[config.mk]
export PLATFORM = asap7
export DESIGN_NAME = nx_axi4s_unpacker_flat
export DESIGN_NICKNAME = d
export VERILOG_FILES = /design/src/rtl/nx_axi4s_unpacker_if.sv /design/src/rtl/nx_axi4s_unpacker.sv /design/src/flat_wrapper.sv
export SDC_FILE = /design/constraint.sdc
export NUM_CORES = 1
export LEC_CHECK = 0
export ABC_AREA = 1
export BUFFER_PORTS_ARGS = -buffer_cell BUFx2_ASAP7_75t_R
export CORE_UTILIZATION = 30
export CORNER = BC
export CTS_BUF_LIST = BUFx4_ASAP7_75t_R BUFx8_ASAP7_75t_R
export DETAILED_ROUTE_END_ITERATION = 10
export GPL_TIMING_DRIVEN = 0
export PLACE_DENSITY = 0.57
export SKIP_CTS_REPAIR_TIMING = 1
export SLEW_MARGIN = 20
export SYNTH_ARGS = -nofsm -noshare
export SYNTH_HDL_FRONTEND = slang
export SYNTH_SLANG_ARGS = --single-unit
[constraint.sdc]
# times in ps, capacitances in fF
create_clock -name i_clk -period 450 [get_ports i_clk]
set_clock_uncertainty 20 [all_clocks]
set_input_delay 45 -clock i_clk [delete_from_list [all_inputs] [get_ports i_clk]]
set_output_delay 45 -clock i_clk [all_outputs]
set_load 10 [all_outputs]
[src/rtl/nx_axi4s_unpacker_if.sv]
// Bundle for the slot-packed AXI4-stream input and the single-message output stream
// of nx_axi4s_unpacker. The slave modport is the unpacker's view.
interface nx_axi4s_unpacker_if #(
  parameter int AXI4_DATA_WIDTH = 64,
  parameter int MSG_WIDTH       = 31
);
  logic [AXI4_DATA_WIDTH-1:0] axi4s_tdata;
  logic                       axi4s_tlast;
  logic                       axi4s_tvalid;
  logic                       axi4s_tready;
  logic [MSG_WIDTH-1:0]       msg_data;
  logic                       msg_last;
  logic                       msg_valid;
  logic                       msg_ready;

  modport master (
    output axi4s_tdata, axi4s_tlast, axi4s_tvalid,
    input  axi4s_tready,
    input  msg_data, msg_last, msg_valid,
    output msg_ready
  );

  modport slave (
    input  axi4s_tdata, axi4s_tlast, axi4s_tvalid,
    output axi4s_tready,
    output msg_data, msg_last, msg_valid,
    input  msg_ready
  );
endinterface

[src/rtl/nx_axi4s_unpacker.sv]
// Unpacks slot-packed AXI4-stream beats into single messages, lowest present slot first.
// Optional NX_AXI4S_UNPACK_PIPE_EN: accept the next beat on the edge the current one drains.
module nx_axi4s_unpacker #(
  parameter int AXI4_DATA_WIDTH = 64,
  parameter int MSG_WIDTH       = 31
) (
  input  logic                 i_clk,
  input  logic                 i_rst_n,
  nx_axi4s_unpacker_if.slave   bus,
  input  logic                 i_err_clr,
  output logic [1:0]           o_err,
  output logic [31:0]          o_msg_count
);
  localparam int SLOT_WIDTH = MSG_WIDTH + 1;
  localparam int A2N_RATIO  = AXI4_DATA_WIDTH / SLOT_WIDTH;

  localparam logic [0:0] ST_IDLE  = 1'b0;
  localparam logic [0:0] ST_DRAIN = 1'b1;

  logic [0:0]           state_reg;
  logic [A2N_RATIO-1:0] mask_reg;
  logic                 last_reg;
  logic [MSG_WIDTH-1:0] slot_reg [A2N_RATIO];
  logic [MSG_WIDTH-1:0] msg_data_reg;
  logic                 msg_last_reg;
  logic                 msg_valid_reg;
  logic [1:0]           err_reg;
  logic [31:0]          count_reg;

  logic [A2N_RATIO-1:0] in_mask;
  logic [A2N_RATIO-1:0] in_mask_inc;
  logic [MSG_WIDTH-1:0] in_data [A2N_RATIO];
  logic [A2N_RATIO-1:0] mask_after;
  logic [MSG_WIDTH-1:0] sel_data_next;
  logic                 advance;
  logic                 release_beat;
  logic                 tready;
  logic                 hs;
  logic                 in_empty;
  logic                 in_gap;
  logic [1:0]           err_set;

  generate
    for (genvar gi = 0; gi < A2N_RATIO; gi++) begin : g_slot
      assign in_mask[gi] = bus.axi4s_tdata[(gi+1)*SLOT_WIDTH-1];
      assign in_data[gi] = bus.axi4s_tdata[gi*SLOT_WIDTH +: MSG_WIDTH];
    end
  endgenerate

  // m & (m-1) drops the lowest set bit: that slot is the one being delivered.
  assign mask_after = mask_reg & (mask_reg - A2N_RATIO'(1));

  always_comb begin
    sel_data_next = '0;
    for (int i = A2N_RATIO - 1; i >= 0; i--) begin
      if (mask_reg[i]) sel_data_next = slot_reg[i];
    end
  end

  assign advance      = !msg_valid_reg || bus.msg_ready;
  assign release_beat = (state_reg == ST_DRAIN) && advance && (mask_after == '0);

`ifdef NX_AXI4S_UNPACK_PIPE_EN
  assign tready = (state_reg == ST_IDLE) || release_beat;
`else
  assign tready = (state_reg == ST_IDLE);
`endif

  assign hs          = bus.axi4s_tvalid && tready;
  assign in_empty    = (in_mask == '0);
  // A contiguous-from-slot-0 mask plus one is a power of two, so this is zero only without gaps.
  assign in_mask_inc = in_mask + A2N_RATIO'(1);
  assign in_gap      = ((in_mask & in_mask_inc) != '0);
  assign err_set     = hs ? {in_gap, in_empty} : 2'b00;

  always_ff @(posedge i_clk or negedge i_rst_n) begin
    if (!i_rst_n) begin
      state_reg     <= ST_IDLE;
      mask_reg      <= '0;
      last_reg      <= 1'b0;
      msg_data_reg  <= '0;
      msg_last_reg  <= 1'b0;
      msg_valid_reg <= 1'b0;
      err_reg       <= 2'b00;
      count_reg     <= '0;
      for (int i = 0; i < A2N_RATIO; i++) slot_reg[i] <= '0;
    end else begin
      if (advance) begin
        if (state_reg == ST_DRAIN) begin
          msg_data_reg  <= sel_data_next;
          msg_valid_reg <= 1'b1;
          msg_last_reg  <= last_reg && (mask_after == '0);
          mask_reg      <= mask_after;
        end else begin
          msg_valid_reg <= 1'b0;
        end
      end

      // Capture overrides the release above when both land on the same edge.
      if (hs && !in_empty) begin
        state_reg <= ST_DRAIN;
        mask_reg  <= in_mask;
        last_reg  <= bus.axi4s_tlast;
        slot_reg  <= in_data;
      end else if (release_beat) begin
        state_reg <= ST_IDLE;
      end

      if (i_err_clr && (err_set == 2'b00)) err_reg <= 2'b00;
      else                                 err_reg <= err_reg | err_set;

      if (msg_valid_reg && bus.msg_ready) count_reg <= count_reg + 32'd1;
    end
  end

  assign bus.axi4s_tready = tready;
  assign bus.msg_data     = msg_data_reg;
  assign bus.msg_last     = msg_last_reg;
  assign bus.msg_valid    = msg_valid_reg;
  assign o_err            = err_reg;
  assign o_msg_count      = count_reg;
endmodule

[src/flat_wrapper.sv]
// flat-port wrapper written by rule: the top's interface ports become plain ports
module nx_axi4s_unpacker_flat 
#(
  parameter int AXI4_DATA_WIDTH = 64,
  parameter int MSG_WIDTH       = 31
)
  (i_clk, i_rst_n, i_err_clr, o_err, o_msg_count, bus_axi4s_tdata, bus_axi4s_tlast, bus_axi4s_tvalid, bus_axi4s_tready, bus_msg_data, bus_msg_last, bus_msg_valid, bus_msg_ready);
  nx_axi4s_unpacker_if #(.AXI4_DATA_WIDTH(AXI4_DATA_WIDTH), .MSG_WIDTH(MSG_WIDTH)) bus_i ();
  input  logic i_clk;
  input  logic i_rst_n;
  input  logic i_err_clr;
  output logic [1:0] o_err;
  output logic [31:0] o_msg_count;
  input wire logic [$bits(bus_i.axi4s_tdata)-1:0] bus_axi4s_tdata;
  input wire logic [$bits(bus_i.axi4s_tlast)-1:0] bus_axi4s_tlast;
  input wire logic [$bits(bus_i.axi4s_tvalid)-1:0] bus_axi4s_tvalid;
  output wire logic [$bits(bus_i.axi4s_tready)-1:0] bus_axi4s_tready;
  output wire logic [$bits(bus_i.msg_data)-1:0] bus_msg_data;
  output wire logic [$bits(bus_i.msg_last)-1:0] bus_msg_last;
  output wire logic [$bits(bus_i.msg_valid)-1:0] bus_msg_valid;
  input wire logic [$bits(bus_i.msg_ready)-1:0] bus_msg_ready;
  assign bus_i.axi4s_tdata = bus_axi4s_tdata;
  assign bus_i.axi4s_tlast = bus_axi4s_tlast;
  assign bus_i.axi4s_tvalid = bus_axi4s_tvalid;
  assign bus_axi4s_tready = bus_i.axi4s_tready;
  assign bus_msg_data = bus_i.msg_data;
  assign bus_msg_last = bus_i.msg_last;
  assign bus_msg_valid = bus_i.msg_valid;
  assign bus_i.msg_ready = bus_msg_ready;
  nx_axi4s_unpacker #(.AXI4_DATA_WIDTH(AXI4_DATA_WIDTH), .MSG_WIDTH(MSG_WIDTH)) u_core (.i_clk(i_clk), .i_rst_n(i_rst_n), .bus(bus_i), .i_err_clr(i_err_clr), .o_err(o_err), .o_msg_count(o_msg_count));
endmodule
==> results.yml, run 1 <==
min_path:
  hold_path_class: "input port to flip-flop"
placement:
  dpl.cell_count: 1087
  dpl.hpwl_mm: 1.68
  port_buffers: 137
  preCtsSetupSlack_ps: 233
  place_congestion: 0.537
floorplan:
  dieArea_um2: 410
  ios: 138
  initial_core_util_pct: 30.4
  fp.dieH_um: 20.3
  fp.coreArea_um2: 329
  fp.dieW_um: 20.3
  row_count: 67
synthesis:
  synth-seq-cells: 133
  synth.cell_area_um2: 100
  synth_area_per_cell_um2: 0.147
  synth_area_leaders: "DFFASRHQNx1 (50%), NOR2x1 (10%), AO21x1 (5.9%), NAND2x1 (5.8%), INVx1 (5.2%)"
  synth_most_common_cell: "DFFASRHQNx1"
  syn_inst: 682
  yosys-top-cells-count: "DFFASRHQNx1 (133), INVx1 (120), NOR2x1 (119), AO21x1 (67), NAND2x1 (66)"
  ys_types: 28
  synth_warnings: 1
  ys_seq_area_share_pct: 50.4
  ys.flop_type: "DFFASRHQNx1"
  synth_top_area_share_pct: 50.4
  synth-async-reset-ratio_pct: 100
  synth_top_area_cell: "DFFASRHQNx1"
drt:
  drc: 0
  avgViaCountPerCell: 5.62
  drtAntennaViolNets: 0
  vias: 7407
  post_drt_wl_per_cell_um: 1.78
  dr.pass1.iters: 4
  postRouteWirelength_mm: 2.34
  dr.first_iter.drc_count: 111
timing:
  max_freq_mhz: 4370
  worst_pin_slew_ps: 125
  fin_ws_ps: 221
  finalHoldViolCount: 0
  setup_violations: 0
  setup_tns_ps: 0
  period_share_pct: 50.9
  slew_viol_final: 0
  rsz0062_at_grt: "false"
  min_period_ps: 229
  slew-limit-headroom_pct: 61.0
clock_tree:
  clock-sinks: 133
  cts_tree: "built"
  htreeDepth: 4
  clk_latency_ps: 60
  numCtsBuffers: 17
  path_clk_slew_ps: 14
  cts_buffer_depth: 2
  cts-root-buf: "BUFx4"
critical_path:
  critical_path_arrival_ps: 164
  critPathRequiredTime_ps: 385
  path_class: "flip-flop to primary output"
  worstSetupEndpointType: "primary output"
  worstSetupStartpointType: "flip-flop"
  critical_path.max_fanout: 3
global_routing:
  overflow: 0
  grt.total_usage_pct: 6.71
  grt_pass1_vias: 6254
  grt_pass1_wl_mm: 3.38
  grt_max_degree: 54
power:
  vdd_drop_max_v: 0.00374
  power-per-cell-area_nw_per_um2: 18000
  power_leakage_uw: 0.0666
final_layout:
  syn_to_final_growth_pct: 39.3
  drive_above_1_share_pct: 40.3
  largest_reg_flops: 62
  diodes: 0
  instances_no_fill: 1318
  nNetsFinal: 1242
outcome:
  status: "finished, final reports clean"
job:
  drv_cap: 0
==> final timing paths <==
check                                           to                   start  slack, ps  depth (start not counted)
min in group asynchronous  u_core.bus.msg_data[21]                 i_rst_n         13                          5
setup / recovery                   o_msg_count[28]  u_core.o_msg_count[28]        221                          2
hold reg to reg                u_core.bus.msg_last         u_core.last_reg         17                          1
hold / removal                 u_core.slot_reg[57]     bus_axi4s_tdata[26]          4                          4
setup reg to reg               u_core.slot_reg[16]        u_core.state_reg        234                          8
max in group asynchronous    u_core.o_msg_count[3]                 i_rst_n        314                          6
==> cell type report <==
cell class,instances,area [µm²]
fillers,1711,190
tie cells,133,5.82
repair buffers,339,25.2
multi-input cells,396,41.5
inverters,125,5.55
plain buffers,27,2.51
well taps,134,3.91
clock buffers,20,3.43
clock inverters,11,0.919
flip-flops and latches,133,50.4
==> per-layer routing <==
metal,vias to the layer above,routed length [µm],GRT usage [%]
M7,-,0,0
M6,0,0,0
M5,0,88,2.36
M4,79,173,2.60
M3,311,1120,12.7
M2,4077,963,15.4
M1,2940,-,-
==> report_power, final <==
part	internal (µW)	switching [µW]
logic	525	733
clock network	210	186
registers	700	154
total	1440	1070
==> cell usage in the layout, fill, tap and decap left out, types with 6 or more instances in the layout <==
cell	n
NOR3x1	8
BUFx8	19
NOR2x2	9
DFFASRHQNx1	133
BUFx2	350
NAND2x1	66
OA21x2	35
NAND3x1	11
XOR2x2	17
NOR2x1	119
BUFx3	6
INVx1	120
XOR2x1	6
AND2x2	7
AOI22x1	32
TIEHIx1	133
INVx2	7
AO21x1	67
==> logic make-up after synthesis <==
| logic type | Yosys count | synth area share (%) |
|---|---|---|
| and+or+nand+nor | 229 | 22.4 |
| buffers and inverters | 152 | 8.06 |
| AOI/OAI and AO/OA | 144 | 15.3 |
| DFF | 133 | 50.4 |
| xor gates and xnor gates | 23 | 3.77 |
| other | 1 | 0.0437 |
==> stage by stage <==
stage	util, %	hold WS [ps]	total power (µW)	instance area, µm²
2_1_floorplan	-	8.10	1780	106
3_3_place_gp	36.4	18.9	1980	120
3_5_place_dp	36.6	19.4	1990	120
4_1_cts	37.9	-26.4	2390	125
5_1_grt	42.3	0.213	2600	139
6_report	42.3	4.37	2510	139
==> critical path: stages, from the launching register on <==
cell	delay [ps]
DFFASRHQNx1	51
INVx1	21
BUFx2	30
(Power assumes the default switching activity.)
==> run 2, diff against run 1 <==
--- a/config.mk
+++ b/config.mk
@@ -12,7 +12,7 @@
 export CTS_BUF_LIST = BUFx4_ASAP7_75t_R BUFx8_ASAP7_75t_R
 export DETAILED_ROUTE_END_ITERATION = 10
 export GPL_TIMING_DRIVEN = 0
-export PLACE_DENSITY = 0.57
+export PLACE_DENSITY = 0.59
 export SKIP_CTS_REPAIR_TIMING = 1
 export SLEW_MARGIN = 20
 export SYNTH_ARGS = -nofsm -noshare
==> constraint.sdc (replaced) <==
# times in ps, capacitances in fF
create_clock -name i_clk -period 210 [get_ports i_clk]
set_clock_uncertainty 20 [all_clocks]
set_input_delay 21 -clock i_clk [delete_from_list [all_inputs] [get_ports i_clk]]
set_output_delay 21 -clock i_clk [all_outputs]
set_load 10 [all_outputs]
==> results.yml, run 2 (same netlist as run 1, synthesis figures left out) <==
outcome:
  status: "complete, but fails checks"
  violations: "negative hold slack"
global_routing:
  grt.total_usage_pct: 6.84
  grt_pass1_vias: 6401
  grt_max_degree: 50
  grt_pass1_wl_mm: 3.46
  overflow: 0
critical_path:
  setup.worst_path.start: "u_core.bus.msg_valid"
  path_class: "flip-flop to flip-flop"
  critical_path.max_fanout: 6
  critical_path_arrival_ps: 231
  critPathCapture: "u_core.o_msg_count[8]"
  worstSetupEndpointType: "flip-flop"
  r2r-start: "u_core.bus.msg_valid"
  r2r-end: "u_core.o_msg_count[8]"
  ff2ff_path_depth: 5
  reg2reg_slack_ps: 4
  worstSetupStartpointType: "flip-flop"
  critPathRequiredTime_ps: 235
final_layout:
  nNetsFinal: 1282
  diodes: 0
  largest_reg_flops: 62
  final_cell_mix: "BUFx2 (369), DFFASRHQNx1 (133), TIEHIx1 (133)"
  fin_util_pct: 43.5
  final_common_cell: "BUFx2"
  drive_above_1_share_pct: 42.6
  syn_to_final_growth_pct: 43.2
  fillers: 1706
  instances_no_fill: 1359
power:
  power_uw: 5210
  power-per-cell-area_nw_per_um2: 36400
  power_leakage_uw: 0.0702
  vdd_drop_max_v: 0.00762
clock_tree:
  clk_latency_ps: 60
  cts-root-buf: "BUFx4"
  cts_buffer_depth: 2
  path_clk_slew_ps: 15
  clock-sinks: 133
  numCtsBuffers: 17
  htreeDepth: 4
  cts_tree: "built"
placement:
  place_congestion: 0.534
  dpl.cell_count: 1087
  port_buffers: 137
  dpl.hpwl_mm: 1.73
drt:
  wl_m3_mm: 1.17
  m2_length_um: 974
  dr.first_iter.drc_count: 100
  routed.top_layer: "M5"
  drc: 0
  vias: 7763
  drtAntennaViolNets: 0
  avgViaCountPerCell: 5.71
  post_drt_wl_per_cell_um: 1.79
  dr_wl_m4_um: 222
  dr.pass1.iters: 4
  postRouteWirelength_mm: 2.43
timing:
  slew_viol_final: 0
  rsz0062_at_grt: "false"
  max_freq_mhz: 4850
  timing.hold.ws_ps: -21.9
  worst_pin_slew_ps: 144
  slew-limit-headroom_pct: 55.0
  setup_violations: 0
  min_period_ps: 206
  period_share_pct: 98.1
  finalHoldViolCount: 39
  setup_tns_ps: 0
floorplan:
  row_count: 67
  fp.coreArea_um2: 329
  fp.dieW_um: 20.3
  dieArea_um2: 410
  fp.dieH_um: 20.3
  ios: 138
  initial_core_util_pct: 30.4
job:
  drv_cap: 0
min_path:
  hold_path_class: "input port to flip-flop"
[run 2: final cells by class]
class	count	area (µm²)	share of cell area, %
Inverter	125	5.60	3.91
Multi-Input combinational cell	396	41.7	29.1
Tap cell	134	3.91	2.73
Clock buffer	17	2.90	2.03
Buffer	27	2.87	2.00
Tie cell	133	5.82	4.06
Clock inverter	15	1.69	1.18
Timing Repair Buffer	379	28.4	19.8
Sequential cell	133	50.4	35.2
[run 2: worst min path at each step]
| stage | start | to | cells past startpoint |
|---|---|---|---|
| final | bus_axi4s_tdata[29] | u_core.slot_reg[60] | 4 |
| after global placement | bus_axi4s_tdata[30] | u_core.slot_reg[61] | 2 |
| after global routing | bus_axi4s_tdata[8] | u_core.slot_reg[39] | 4 |
| after floorplan | i_rst_n | u_core.bus.msg_data[0] | 0 |
| after CTS | bus_axi4s_tdata[1] | u_core.slot_reg[32] | 2 |
| after detailed placement | bus_axi4s_tdata[44] | u_core.slot_reg[12] | 2 |
[run 2: power by group]
part	switching [µW]	internal, µW
registers	335	1500
clock network	424	399
logic	1540	1010
[run 2: layer usage]
metal  track usage, %  vias to the layer above
M7                  0                        -
M2               16.1                     4293
M1                  -                     3024
M3               12.7                      377
M5               2.00                        0
M4               2.91                       69
M6                  0                        0
[run 2: worst max-delay path, cell delays in order (launching register included)]
cell	delay (ps)
DFFASRHQNx1	54
NOR2x2	20
NAND3x2	27
NOR2x2	23
BUFx3	19
XOR2x2	23
[run 2: through the flow]
step | setup slack [ps] | instance area, µm²
after floorplan | -0.188 | 106
after global placement | -7.15 | 120
after detailed placement | 1.29 | 121
after CTS | -4.02 | 125
after global routing | 0.00985 | 143
final | 3.98 | 143
==> run 3, diff against run 2 <==
--- a/config.mk
+++ b/config.mk
@@ -13,6 +13,7 @@
 export DETAILED_ROUTE_END_ITERATION = 10
 export GPL_TIMING_DRIVEN = 0
 export PLACE_DENSITY = 0.59
+export SETUP_SLACK_MARGIN = 50.0
 export SKIP_CTS_REPAIR_TIMING = 1
 export SLEW_MARGIN = 20
 export SYNTH_ARGS = -nofsm -noshare
==> results.yml, run 3 (same netlist as run 1, synthesis figures left out) <==
power:
  power-per-cell-area_nw_per_um2: 37500
  seq_power_share_pct: 28.9
  p_sw_share_pct: 41.2
  p_int_uw: 3800
  power_uw: 6460
  combPwrFrac_pct: 57.8
  power_leakage_uw: 0.103
  p_sw_uw: 2660
  vdd_drop_max_v: 0.00848
  clkPwrFrac_pct: 13.3
timing:
  slew-limit-headroom_pct: 52.8
  max_freq_mhz: 4790
  setup_tns_ps: 0
  finalHoldViolCount: 30
  fin_ws_ps: 1.40
  slew_viol_final: 0
  min_period_ps: 209
  rsz0062_at_grt: "true"
  setup_violations: 0
  period_share_pct: 99.3
  worst_pin_slew_ps: 151
  timing.hold.ws_ps: -22.5
clock_tree:
  cts_tree: "built"
  cts-root-buf: "BUFx4"
  numCtsBuffers: 17
  clock-sinks: 133
  path_clk_slew_ps: 14
  cts_buffer_depth: 2
  clk_latency_ps: 60
  htreeDepth: 4
job:
  drv_cap: 0
final_layout:
  drive_above_1_share_pct: 54.2
  final_cell_mix: "BUFx2 (326), DFFASRHQNx1 (133), TIEHIx1 (133)"
  syn_to_final_growth_pct: 72.1
  diodes: 0
  final_common_cell: "BUFx2"
  largest_reg_flops: 62
  nNetsFinal: 1434
floorplan:
  row_count: 67
  dieArea_um2: 410
  initial_core_util_pct: 30.4
  fp.dieW_um: 20.3
  ios: 138
  fp.dieH_um: 20.3
  fp.coreArea_um2: 329
critical_path:
  worstSetupEndpointType: "flip-flop"
  setup.worst_path.start: "u_core.state_reg"
  r2r-start: "u_core.state_reg"
  worstSetupStartpointType: "flip-flop"
  critical_path_arrival_ps: 233
  critPathRequiredTime_ps: 234
  critical_path.max_fanout: 5
  path_class: "flip-flop to flip-flop"
drt:
  post_drt_wl_per_cell_um: 1.86
  postRouteWirelength_mm: 2.81
  dr.pass1.iters: 4
  vias: 8630
  avgViaCountPerCell: 5.71
  dr.first_iter.drc_count: 111
  drc: 0
  drtAntennaViolNets: 0
placement:
  preCtsSetupSlack_ps: 2.04
  place_congestion: 0.543
  dpl.hpwl_mm: 1.70
  port_buffers: 137
min_path:
  hold_path_class: "input port to flip-flop"
  hold_path.startpoint: "bus_axi4s_tdata[22]"
global_routing:
  grt.total_usage_pct: 6.81
  grt_max_degree: 52
  overflow: 0
  grt_pass1_vias: 6428
  grt_pass1_wl_mm: 3.43
outcome:
  status: "complete, but fails checks"
  violations: "negative hold slack"
==> run 3: power groups by stage <==
stage               Clock (µW)  Sequential (µW)  Combinational (µW)
detailed placement           0             1860                2550
global route               901             1890                3860
global placement             0             1860                2530
floorplan                    0             1830                2140
CTS                        869             1840                2550
finish                     858             1870                3730
==> run 3: worst paths after layout <==
check	depth (start not counted)	to	slack, ps
setup / recovery	9	u_core.slot_reg[9]	1
hold / removal	4	u_core.slot_reg[53]	-23
setup reg to reg	9	u_core.slot_reg[9]	1
hold reg to reg	1	u_core.bus.msg_last	20
max in group asynchronous	5	u_core.slot_reg[40]	114
min in group asynchronous	6	u_core.bus.msg_data[18]	7
==> run 3: final cells by class <==
cell class	count	area [µm²]
buffer	27	5.51
clock buffer	17	2.90
clock inverter	15	1.90
fill	1577	157
inverter	125	6.04
multi-input combinational	396	45.3
sequential	133	50.4
tap	134	3.91
tie	133	5.82
timing repair buffer	531	50.4
==> run 3: worst max-delay path, cell delays in order (launching register included) <==
cell and delay [ps]:
DFFASRHQNx1 43, BUFx3 17, AND2x4 16, INVx4 6, NOR2x2 13, BUFx6f 17, BUFx12f 15, BUFx6f 13
BUFx12f 12, AO21x1 14
==> run 3: routing by layer <==
layer / global-route usage, % / up-vias / wire [µm]
M5: 2.22 / 0 / 78
M3: 13.2 / 418 / 1490
M6: 0 / 0 / 0
M2: 15.5 / 4804 / 1040
M7: 0 / - / 0
M1: - / 3325 / -
M4: 2.48 / 83 / 206
==> run 3: stage by stage <==
| stage | std cells | area (µm²) | util [%] |
|---|---|---|---|
| after floorplan | 814 | 109 | - |
| after global placement | 1085 | 122 | 37.2 |
| after detailed placement | 1087 | 123 | 37.4 |
| after CTS | 1119 | 128 | 38.9 |
| after global routing | 1511 | 172 | 52.3 |
| final | 1511 | 172 | 52.3 |
